[src/rtl/swcap_bank_ctrl.sv]
// swcap_bank_ctrl
// Drives the gate controls of the LC-DCO switched-capacitor array. It accepts
// a fixed-point tuning word over a valid/ready handshake. The integer part
// sets a target cell count, saturated at NCAP. The live count then slews one
// cell per clock toward that target. Once it is locked, an optional
// first-order sigma-delta can add one extra cell to dither the fractional part.
//
// Build option: define SWCAP_DITHER_EN to enable LOCK-state dithering.
// Without it, the fraction field is ignored and sw stays static in LOCK.
//
// Ports
//   clk         clock
//   reset       asynchronous, active-high reset
//   code_in     tuning word: [IW+FW-1:FW] integer cell count, [FW-1:0] fraction
//   code_valid  code_in valid
//   code_ready  code_in can be accepted this cycle (low only while slewing)
//   sw          registered thermometer, bit i drives cell i, LSB-first
//   settled     registered, high once the integer count has reached target
//
// state | meaning
// IDLE  | out of reset, sw all off, no dither
// SLEW  | cur stepping one cell per clock toward tgt, new codes refused
// LOCK  | cur == tgt, optional fractional dither active
module swcap_bank_ctrl #(
    parameter int NCAP = 16,
    parameter int IW   = 5,
    parameter int FW   = 4
) (
    input  logic              clk,
    input  logic              reset,
    input  logic [IW+FW-1:0]  code_in,
    input  logic              code_valid,
    output logic              code_ready,
    output logic [NCAP-1:0]   sw,
    output logic              settled
);

    typedef enum logic [1:0] {IDLE, SLEW, LOCK} state_t;

    localparam logic [IW-1:0] NCAP_W = IW'(NCAP);

    state_t         state;
    logic [IW-1:0]  cur;
    logic [IW-1:0]  tgt;
    logic [IW-1:0]  code_int;
    logic [IW-1:0]  code_sat;
    logic [IW-1:0]  cur_step;
    logic [IW-1:0]  eff;
    logic           carry;
    logic           xfer;

    assign code_ready = (state != SLEW);
    assign xfer       = code_valid && code_ready;
    assign code_int   = code_in[IW+FW-1:FW];
    assign code_sat   = (code_int > NCAP_W) ? NCAP_W : code_int;
    assign cur_step   = (tgt > cur) ? cur + 1'b1 : cur - 1'b1;

`ifdef SWCAP_DITHER_EN
    logic [FW-1:0]  frac;
    logic [FW-1:0]  acc;
    logic [FW:0]    acc_sum;

    assign acc_sum = {1'b0, acc} + {1'b0, frac};
    // A carry at full scale would ask for a cell that does not exist.
    assign carry   = acc_sum[FW] && (cur != NCAP_W);
`else
    logic unused_frac;

    assign unused_frac = ^code_in[FW-1:0];
    assign carry       = 1'b0;
`endif

    assign eff = cur + {{(IW-1){1'b0}}, carry};

    function automatic logic [NCAP-1:0] therm(input logic [IW-1:0] n);
        logic [NCAP-1:0] t;
        for (int i = 0; i < NCAP; i++) begin
            t[i] = (i < int'(n));
        end
        return t;
    endfunction

    always_ff @(posedge clk or posedge reset) begin
        if (reset) begin
            state   <= IDLE;
            cur     <= '0;
            tgt     <= '0;
            sw      <= '0;
            settled <= 1'b0;
`ifdef SWCAP_DITHER_EN
            frac    <= '0;
            acc     <= '0;
`endif
        end else if (xfer) begin
            // The transfer edge holds the current count. The accumulator
            // restarts, so this edge adds no dither carry.
            tgt <= code_sat;
            sw  <= therm(cur);
`ifdef SWCAP_DITHER_EN
            frac <= code_in[FW-1:0];
            acc  <= '0;
`endif
            if (code_sat == cur) begin
                state   <= LOCK;
                settled <= 1'b1;
            end else begin
                state   <= SLEW;
                settled <= 1'b0;
            end
        end else begin
            case (state)
                SLEW: begin
                    cur <= cur_step;
                    sw  <= therm(cur_step);
                    if (cur_step == tgt) begin
                        state   <= LOCK;
                        settled <= 1'b1;
                    end
                end
                LOCK: begin
`ifdef SWCAP_DITHER_EN
                    acc <= acc_sum[FW-1:0];
`endif
                    sw      <= therm(eff);
                    settled <= 1'b1;
                end
                default: begin
                    sw <= therm(cur);
                end
            endcase
        end
    end

endmodule

[config.mk]
export PLATFORM = asap7
export DESIGN_NAME = swcap_bank_ctrl
export DESIGN_NICKNAME = d
export VERILOG_FILES = /design/src/rtl/swcap_bank_ctrl.sv
export SDC_FILE = /design/constraint.sdc
export NUM_CORES = 1
export LEC_CHECK = 0
export BUFFER_PORTS_ARGS = -buffer_cell BUFx2_ASAP7_75t_R
export CAP_MARGIN = 20
export CORE_ASPECT_RATIO = 1.2
export CORE_UTILIZATION = 54
export CORNER = BC
export CTS_BUF_LIST = BUFx4_ASAP7_75t_R BUFx8_ASAP7_75t_R
export CTS_CLUSTER_DIAMETER = 10
export DETAILED_ROUTE_END_ITERATION = 7
export PLACE_DENSITY = 0.79
export RECOVER_POWER = 100
export SETUP_SLACK_MARGIN = 10.0
export SKIP_LAST_GASP = 1
export SLEW_MARGIN = 40
export SYNTH_ARGS = -nofsm -noshare
export SYNTH_HDL_FRONTEND = slang
export SYNTH_SLANG_ARGS = --single-unit
[constraint.sdc]
# times in ps, capacitances in fF
create_clock -name clk -period 220 [get_ports clk]
set_clock_uncertainty 5 [all_clocks]
set_input_delay 44 -clock clk [delete_from_list [all_inputs] [get_ports clk]]
set_output_delay 44 -clock clk [all_outputs]
set_load 1 [all_outputs]
# Word level (Yosys, flattened, before mapping)
# Index checks and enable logic that the tools add are counted.
[word_totals]
out_inout_bits = 18
inputBits = 12
regBits = 29
[op_classes]
n_mux = 12
n_reduce_logical = 7
eq_ne = 6
magnitude_cmp = 34
add_sub_neg = 2
n_bitwise = 1
[ops]
columns = ["operator", "n"]
rows = [
  ["< comparator 4 x 5 -> 1 bit (first input constant)", 16],
  ["< comparator 3 x 5 -> 1 bit (first input constant)", 8],
  ["2-to-1 mux 16 bit", 2],
  ["< comparator 1 x 5 -> 1 bit (first input constant)", 4],
  ["< comparator 2 x 5 -> 1 bit (first input constant)", 4],
  ["equality test 5 bit", 2],
  ["2-to-1 mux 5 bit", 2],
  ["2-to-1 mux 2 bit", 4],
  ["AND reduction 2 bit", 3],
  ["adder 5 x 1 -> 5 bit (second input constant)", 1],
  ["greater-than comparator 5 bit", 1],
  ["greater-than comparator 5 bit (second input constant)", 1],
  ["subtractor 5 x 1 -> 5 bit (second input constant)", 1],
  ["nonzero test 2 bit", 2],
  ["2-to-1 mux 1 bit", 3],
  ["inequality test 3 bit (second input constant)", 1],
  ["nonzero test 3 bit", 1],
  ["equality test 2 x 1 -> 1 bit (second input constant)", 1],
  ["equality test 2 bit (second input constant)", 1],
  ["inequality test 2 x 1 -> 1 bit (second input constant)", 1],
  ["case mux 1 bit (2 select lines)", 1],
  ["logical AND 1 bit", 1],
  ["NOT 1 bit", 1],
]

# Longest topological paths before layout
# Gate-level depths: netlist of run 1.
[depth]
depth_word = 6
ltp_mapped = 8

# Worst setup path after synthesis of run 1
# No wires, ideal clock.
[synth_path]
path_kind = "register -> register"
from = "register cur[3]"
to = "register sw[5]"
setup_slack_ps = -24.6
arrival_time_ps = 224.9
required_ps = 200.3
period_less_slack_ps = 244.6
path_stages_with_launch = 8
cell_sequence = "DFFASRHQNx1 INVx4 OA211x2 AOI21x1 AO22x2 AOI221x1 OAI22x1 AO211x2"
[synth_between]
elab_chain_cells = 5
word_cells_on_any_way = 8
cone_classes = "add/sub (2); order compare (3); mux (3)"
[synth_rtl]
columns = ["item", "line", "source"]
rows = [
  ["start, declared", "43", "logic [IW-1:0] cur;"],
  ["start signal, assigned", "113", "cur <= cur_step;"],
  ["subtractor 5 x 1 -> 5 bit (tied with other cells)", "56", "assign cur_step = (tgt > cur) ? cur + 1'b1 : cur - 1'b1;"],
  ["2-to-1 mux 5 bit", "56", ""],
  ["< comparator 3 x 5 -> 1 bit", "78", "t[i] = (i < int'(n));"],
  ["2-to-1 mux 16 bit", "-", ""],
  ["2-to-1 mux 16 bit *", "94", "end else if (xfer) begin"],
  ["end signal, assigned", "98", "sw <= therm(cur);"],
  ["end signal, assigned", "114", "sw <= therm(cur_step);"],
  ["end signal, assigned", "124", "sw <= therm(eff);"],
  ["end, declared", "34", "output logic [NCAP-1:0] sw,"],
]
# Every way passes the cells marked *; elsewhere a longest branch is shown, timed or not.
# A chain may end at the register's enable or synchronous reset.

# Worst setup path in the final report of run 1
[layout_path]
from = "register cur[3]"
to = "register sw[0]"
[layout_between]
elab_chain_cells = 5
word_cells_on_any_way = 8
cone_classes = "add/sub (2); order compare (3); mux (3)"
[layout_rtl]
columns = ["item", "line"]
rows = [
  ["subtractor 5 x 1 -> 5 bit (tied with other cells)", "56"],
  ["2-to-1 mux 5 bit", "56"],
  ["< comparator 1 x 5 -> 1 bit", "78"],
  ["2-to-1 mux 16 bit", "-"],
  ["2-to-1 mux 16 bit *", "94"],
]
# Marked as above.

==> results of run 1 <==
## metrics by stage
| stage | hold WS, ps | std cells | area, sq um | utilization (%) | TNS [ps] |
|---|---|---|---|---|---|
| 2_1_floorplan | 43.9 | 267 | 32.5 | - | -137 |
| 3_3_place_gp | 49.9 | 401 | 40.6 | 73.2 | -260 |
| 3_5_place_dp | 51.1 | 401 | 40.6 | 73.2 | -298 |
| 4_1_cts | 13.4 | 414 | 41.9 | 75.5 | -212 |
| 5_1_grt | 12.8 | 422 | 42.9 | 77.3 | -340 |
| 6_report | 13.6 | 422 | 42.9 | 77.3 | -254 |
## flip-flops by register name, indices dropped and copies added (netlist names)
signal and cells:
settled 1, cur 5, tgt 5, sw 16, state 2
## layer usage
metal  global-route usage (%)  up-vias
M2                       17.1     1416
M6                          0        0
M3                       23.2      131
M7                          0        -
M4                       2.69       22
M5                       2.71        0
M1                          -     1038
## where the power goes
group,total [uW],switching [uW],internal (uW)
clock,130,71.4,58.1
combinational,1970,865,1110
sequential,361,41.3,319
total,2460,977,1490
## cell type report
cell class | count | area (sq um) | share of cell area, %
Tie cell | 29 | 1.27 | 2.96
Multi-Input combinational cell | 161 | 17.7 | 41.3
Sequential cell | 29 | 11.0 | 25.6
Inverter | 37 | 1.72 | 4.01
Timing Repair Buffer | 99 | 8.84 | 20.6
Tap cell | 60 | 1.75 | 4.08
Clock buffer | 5 | 0.510 | 1.19
Clock inverter | 2 | 0.131 | 0.306
## cells in the mapped netlist (all sizes together) (2+ instances only)
library cell / number / area share (%)
AND2: 15 / 4.4
AND3: 11 / 3.1
AND4: 7 / 2.3
AO21: 29 / 8.2
AO22: 3 / 1.3
AO221: 4 / 1.9
AO222: 2 / 1.1
AOI21: 7 / 2.6
AOI22: 3 / 1.4
BUF: 11 / 3.1
DFFASRHQN: 29 / 35
INV: 37 / 5.4
NAND2: 12 / 3.6
NOR2: 9 / 2.7
OA21: 8 / 2.6
OA211: 3 / 1.1
OA22: 3 / 1.4
OAI21: 5 / 1.9
OR2: 6 / 1.7
OR3: 11 / 3.1
OR4: 2 / 0.65
XNOR2: 10 / 5.2
XOR2: 2 / 1.0
## worst max-delay path, cell delays in order (launching register included)
cell	delay, ps
DFFASRHQNx1	49
BUFx3	19
INVx4	5
OA211x2	27
AO21x2	25
OR3x1	27
AND2x4	20
OR5x1	36
AO21x2	19
## path summary, 6_finish.rpt
check                            from  endpoint
setup / recovery               cur[3]     sw[0]
hold / removal             code_in[8]    tgt[4]
setup reg to reg               cur[3]     sw[0]
hold reg to reg              state[1]  state[1]
max in group asynchronous       reset     sw[1]
min in group asynchronous       reset     sw[7]
## cell families after synthesis
| kind of cell | after synthesis |
|---|---|
| and+or+nand+nor | 76 |
| AOI/OAI and AO/OA | 73 |
| buffers and inverters | 48 |
| DFF | 29 |
| xor gates and xnor gates | 12 |
| other | 1 |
## what timing repair did
item | CTS | global route
pin swaps | 12 | 24
endpoints found under the setup margin | 23 | 23
gates resized for setup | 3 | 10
setup buffers | 6 | 9
==> out/metrics.csv, run 1 <==
metric;value;unit
synth_warnings;1;
grt_overflow_total;0;
place.gp.congestion;0.555;
final-hold-violation-count;0;
failed_checks;negative setup slack;
num_vias;2607;
die_h;10.3;um
grt_pass1_vias;2473;
wl_m2;205;um
critPathCaptureType;flip-flop;
die_w;8.94;um
syn_inst;239;
cellLeakagePower;0.0257;uW
worst_slack;-18.0;ps
fin_crit;238;ps
synth_area;31.2;sq um
antennaDiodeCount;0;
cts_tree;done;
fin_crit_sh;108;%
synth_fa_ha_area_share;0;%
routedWlPerCell;1.66;um
rsz0062_at_grt;yes;
async_reset_ff_share;100;%
fill_cells;300;
final_common_cell;BUFx3;
synth-seq-cells;29;
wl_m4;64;um
wl_m3;410;um
r2r_cells;8;
antenna_left;0;
layout.nets;374;
cts-root-buf;BUFx4;
start_kind;flip-flop;
core;55.5;sq um
clkTransAtPathRegs;16;ps
syn_to_final_growth;37.7;%
synthDistinctLibCells;44;
ctsHtreeMaxLevel;2;
critPathArrivalTime;270;ps
start_util;56.1;%
cts_sinks;29;
power.density;57400;nW/um^2
worstPathRequired;252;ps
grt_max_degree;17;
synth_area_per_cell;0.130;sq um
path_class;flip-flop to flip-flop;
hold_path_class;primary input to flip-flop;
synthFlopType;DFFASRHQNx1;
mostFrequentLayoutCells;61 x BUFx3, 33 x INVx1, 29 x DFFASRHQNx1, 29 x TIEHIx1, 28 x BUFx2;
grt_pass1_wl;1110;um
ys_seq_area_share;35.3;%
synth_compound_area_share;27.0;%
drt_first_pass_iters;4;
drc_errors;0;
grt_usage;9.57;%
clock_latency;41;ps
detail_route.vias_per_cell;6.18;
io_buffer_count;25;
holdBufCountCts;0;
setup-violations-final;21;
synth_comb_area_leader;compound AO/OA/AOI/OAI gates;
worst_pin_slew;92.8;ps
max_clock_freq;4.20;GHz
drv_cap;0;
synth-simple-area-share;22.8;%
hold_path_depth;2;
post-dp-hpwl;553;um
dieArea;92.2;sq um
drive_gt1_share;47.8;%
run_status;finished with violations;
top_layer;M5;
synth-xor-area-share;6.22;%
dp_slack;-22.0;ps
cts_buffer_depth;2;
cp_max_fo;6;
fp-row-count;30;
finalPower;2460;uW
totalWireLength;701;um
rrSetupSlack;-18;ps
ir_drop;11.5;mV
drv_slew;0;
io_pins;30;
drtIter0Drc;66;
cts_inserted_buffers;5;
max-slew-margin-rel;71.0;%
Note: power is estimated with default switching activity, not from simulation.
==> run 2, diff against run 1 <==
--- a/config.mk
+++ b/config.mk
@@ -10,7 +10,7 @@
 export CORE_ASPECT_RATIO = 1.2
 export CORE_UTILIZATION = 54
 export CORNER = BC
-export CTS_BUF_LIST = BUFx4_ASAP7_75t_R BUFx8_ASAP7_75t_R
+export CTS_BUF_LIST = BUFx8_ASAP7_75t_R
 export CTS_CLUSTER_DIAMETER = 10
 export DETAILED_ROUTE_END_ITERATION = 7
 export PLACE_DENSITY = 0.79
==> run 2 against run 1 <==
Compared with the run above: the run still ends with negative setup slack unresolved; register-to-register slack about the same; cell count up 0.24%; via count up 3.3%; fmax about the same; largest cell class unchanged.
==> out/metrics.csv, run 2 (synthesis results as in run 1) <==
metric;value;unit
run_status;finished with violations;
failed_checks;negative setup slack;
slowest_stage;DFFASRHQNx1;
fin_crit;238;ps
grt_usage;9.83;%
io_pins;30;
worstPathRequired;236;ps
wl_m3;419;um
cp_max_fo;7;
critPathBufInv;4;
ir_drop;10.7;mV
hold_path_class;primary input to flip-flop;
grt_pass1_wl;1130;um
rsz0062_at_grt;yes;
path_class;flip-flop to flip-flop;
start_kind;flip-flop;
grt_max_degree;17;
antennaDiodeCount;0;
stdcell_count;423;
largest_register;sw;
fp-row-count;30;
place.gp.congestion;0.555;
crit_family;compound AO/OA/AOI/OAI gates;
io_buffer_count;25;
critPathCaptureType;flip-flop;
cts_inserted_buffers;5;
final-hold-violation-count;0;
clock_latency;36;ps
start_util;56.1;%
critPathMaxStageDelay;42;ps
die_w;8.94;um
tns;-254;ps
routedWlPerCell;1.72;um
drv_cap;0;
critPathArrivalTime;254;ps
drv_slew;0;
cellLeakagePower;0.0260;uW
syn_to_final_growth;39.0;%
cts_tree;done;
layout.nets;375;
clkTransAtPathRegs;11;ps
num_vias;2694;
fin_crit_sh;108;%
cts_buffer_depth;2;
setup-violations-final;20;
cts_sinks;29;
grt_pass1_vias;2480;
drc_errors;0;
worst_slack;-17.8;ps
core;55.5;sq um
grt_overflow_total;0;
totalWireLength;726;um
cts-root-buf;BUFx8;
detail_route.vias_per_cell;6.37;
mostFrequentLayoutCells;64 x BUFx3, 34 x INVx1, 29 x DFFASRHQNx1, 29 x TIEHIx1, 27 x BUFx2;
max_clock_freq;4.21;GHz
worst_pin_slew;92.4;ps
final_common_cell;BUFx3;
ctsHtreeMaxLevel;2;
antenna_left;0;
power.density;58000;nW/um^2
wl_m4;68;um
dieArea;92.2;sq um
reg.largest.list;sw (16), cur (5), tgt (5);
wl_m2;212;um
die_h;10.3;um
drt_first_pass_iters;4;
top_layer;M5;
drtIter0Drc;61;
largest_reg_flops;16;
dp.cells;401;
post-dp-hpwl;553;um
drive_gt1_share;47.9;%
max-slew-margin-rel;71.1;%
worstPathCellList;BUFx6f -> INVx2 -> AOI22x1 -> BUFx3 -> AOI21x1 -> BUFx3 -> OR3x1 -> AO221x1 -> AOI22x1 -> AO221x1;
run 2: cell count changes in the layout (fill, tap and decap cells not counted), sizes merged:
cell and change:
BUF +1
run 2: layer usage:
layer | vias to the layer above | track usage, %
M1 | 1040 | -
M2 | 1457 | 17.3
M3 | 169 | 23.4
M4 | 28 | 2.83
M5 | 0 | 3.57
M6 | 0 | 0
M7 | - | 0
run 2: cell type report:
class / count / area, sq um
clock inverter: 2 / 0.131
fill: 293 / 12.2
multi-input combinational: 161 / 17.7
timing repair buffer: 100 / 8.88
tap: 60 / 1.75
inverter: 37 / 1.71
clock buffer: 5 / 0.875
tie: 29 / 1.27
sequential: 29 / 11.0
run 2: final timing paths:
| path | start | to | slack [ps] | cells past startpoint |
|---|---|---|---|---|
| worst max-delay path | cur[2] | sw[10] | -18 | 10 |
| worst min-delay path | code_in[8] | tgt[4] | 20 | 2 |
| worst max register to register | cur[2] | sw[10] | -18 | 10 |
| worst min register to register | state[1] | state[1] | 57 | 3 |
| max in group asynchronous | reset | sw[1] | 124 | 3 |
| min in group asynchronous | reset | sw[7] | 22 | 2 |
run 2: timing repair:
action | in CTS | in global routing
gates resized for setup | 2 | 9
pin swaps | 11 | 26
setup endpoints to repair | 23 | 22
cloned | 0 | 0
hold buffers | 0 | 0
setup buffers | 7 | 9
run 2: metrics by stage:
step	hold slack [ps]	util, %	power (uW)	area, sq um	worst slack, ps
after floorplan	43.9	-	1660	32.5	-19.3
after global placement	49.9	73.2	2130	40.6	-19.6
after detailed placement	51.1	73.2	2150	40.6	-22.0
after CTS	19.7	76.2	2390	42.4	-15.4
after global routing	19.7	78.0	2580	43.3	-23.7
final	20.0	78.0	2510	43.3	-17.8
run 2: worst register-to-register path, stage delays in order, from the launching register on:
cell and delay, ps:
DFFASRHQNx1 42, BUFx6f 17, INVx2 9, AOI22x1 14
BUFx3 16, AOI21x1 13, BUFx3 18, OR3x1 27
AO221x1 27, AOI22x1 16, AO221x1 19
run 2: power by group:
part / switching [uW] / total, uW / internal [uW]
clock network: 75.5 / 182 / 106
logic: 868 / 1970 / 1100
registers: 41.3 / 362 / 320
total: 985 / 2510 / 1530
==> run 3, diff against run 2 <==
--- a/config.mk
+++ b/config.mk
@@ -14,7 +14,7 @@
 export CTS_CLUSTER_DIAMETER = 10
 export DETAILED_ROUTE_END_ITERATION = 7
 export PLACE_DENSITY = 0.79
-export RECOVER_POWER = 100
+export RECOVER_POWER = 25
 export SETUP_SLACK_MARGIN = 10.0
 export SKIP_LAST_GASP = 1
 export SLEW_MARGIN = 40
==> run 3 against run 2 <==
Compared with the run above: the run still ends with negative setup slack unresolved; register-to-register slack about the same; via count grew 0.19%; sequential cell count did not move; sequential share of layout area is essentially flat; global-route usage is the same; core utilization up 0.052 points; design area barely moved; clock power hardly changed; worst hold slack about the same; largest cell class unchanged; highest routed layer unchanged.
==> out/metrics.csv, run 3 (synthesis results as in run 1) <==
metric;value;unit
grt_pass1_vias;2480;
critPathCaptureType;flip-flop;
cellLeakagePower;0.0261;uW
antenna_left;0;
core;55.5;sq um
ctsHtreeMaxLevel;2;
cp_max_fo;7;
clkPwrFrac;7.2;%
max-slew-margin-rel;70.9;%
largest_reg_flops;16;
drt_first_pass_iters;4;
cts_sinks;29;
pwr-share-seq;14.4;%
worst_pin_slew;93.1;ps
critPathArrivalTime;254;ps
stdcell_count;423;
reg2reg_from;cur[2];
swShare;39.2;%
cts_inserted_buffers;5;
drc_errors;0;
routedWlPerCell;1.72;um
drtIter0Drc;61;
critPathBufInv;4;
ff_latch_area;11.0;sq um
min_to;tgt[4];
power.share.combinational;78.4;%
power.density;58000;nW/um^2
rrSetupSlack;-18;ps
mostFrequentLayoutCells;66 x BUFx3, 34 x INVx1, 29 x DFFASRHQNx1, 29 x TIEHIx1, 25 x BUFx2;
num_vias;2699;
worst_slack;-17.8;ps
grt_usage;9.83;%
worstPathRequired;236;ps
fin_crit;238;ps
io_buffer_count;25;
drv_cap;0;
worstReg2RegEnd;sw[10];
clkTransAtPathRegs;11;ps
cts-root-buf;BUFx8;
net-switching-power;985;uW
p_int;1530;uW
io_pins;30;
die_h;10.3;um
critPathMaxStageDelay;42;ps
die_w;8.94;um
cts_buffer_depth;2;
place.gp.congestion;0.555;
fp-row-count;30;
post-dp-hpwl;553;um
detail_route.vias_per_cell;6.38;
max_clock_freq;4.21;GHz
dp.cells;401;
path_class;flip-flop to flip-flop;
clock_latency;36;ps
fill_cells;292;
final_common_cell;BUFx3;
reg.largest.list;sw (16), cur (5), tgt (5);
hold_path_depth;2;
antennaDiodeCount;0;
syn_to_final_growth;39.1;%
setup-violations-final;20;
largest_register;sw;
layout.nets;375;
grt_max_degree;17;
dieArea;92.2;sq um
fin_crit_sh;108;%
run_status;finished with violations;
drv_slew;0;
worstPathCellList;BUFx6f -> INVx2 -> AOI22x1 -> BUFx3 -> AOI21x1 -> BUFx3 -> OR3x1 -> AO221x1 -> AOI22x1 -> AO221x1;
drive_gt1_share;47.9;%
crit_family;compound AO/OA/AOI/OAI gates;
hp-start;code_in[8];
grt_overflow_total;0;
cts_tree;done;
rsz0062_at_grt;yes;
ir_drop;10.7;mV
failed_checks;negative setup slack;
utilization;78.1;%
hold_path_class;primary input to flip-flop;
multiInputGateArea;17.7;sq um
start_kind;flip-flop;
grt_pass1_wl;1130;um
slowest_stage;DFFASRHQNx1;
totalWireLength;726;um
start_util;56.1;%
final-hold-violation-count;0;
r2r_cells;10;
tns;-254;ps
## run 3: cell count changes in the layout (fill, tap and decap cells not counted)
cell / delta
BUFx3: +2
BUFx2: -2
## run 3: power by group through the flow
stage	Sequential, uW	Combinational (uW)	Clock (uW)
floorplan	373	1280	0
global route	365	2030	190
detailed placement	368	1790	0
finish	362	1970	182
CTS	362	1840	183
global placement	366	1770	0
## run 3: area by class of cell
class | instances | share of cell area (%)
multi-input combinational | 161 | 40.9
sequential | 29 | 25.4
timing repair buffer | 100 | 20.5
tap | 60 | 4.03
inverter | 37 | 3.93
tie | 29 | 2.93
clock buffer | 5 | 2.02
clock inverter | 2 | 0.303
## run 3: through the flow
step	hold slack [ps]	power [uW]	cell area (sq um)	setup WS, ps
4_1_cts	19.7	2390	42.4	-15.4
3_5_place_dp	51.1	2150	40.6	-22.0
2_1_floorplan	43.9	1660	32.5	-19.3
5_1_grt	19.7	2590	43.4	-23.7
6_report	20.0	2510	43.4	-17.8
3_3_place_gp	49.9	2130	40.6	-19.6
## run 3: worst max path at each step
stage,start,to,slack (ps),cells past startpoint
6_report,cur[2],sw[10],-18,10
5_1_grt,cur[0],sw[10],-24,8
4_1_cts,cur[3],sw[0],-15,8
3_5_place_dp,cur[3],sw[0],-22,8
3_3_place_gp,cur[3],sw[0],-20,8
2_1_floorplan,cur[3],sw[5],-19,7
## run 3: timing repair
| item | 4_1_cts | 5_1_grt |
|---|---|---|
| resized for setup | 2 | 9 |
| hold buffers | 0 | 0 |
| endpoints found under the setup margin | 23 | 22 |
| cloned | 0 | 0 |
| setup buffers | 7 | 9 |
| pin swaps | 11 | 26 |
## run 3: layer usage
layer,track usage (%),routed length (um)
M6,0,0
M3,23.4,420
M7,0,0
M2,17.3,212
M4,2.83,68
M5,3.57,25
## run 3: worst reg2reg max path, stage by stage, from the launching register on
cell and delay [ps]:
DFFASRHQNx1 42, BUFx6f 17, INVx2 9, AOI22x1 14, BUFx3 16, AOI21x1 13, BUFx3 18, OR3x1 27
AO221x1 27, AOI22x1 16, AO221x1 19
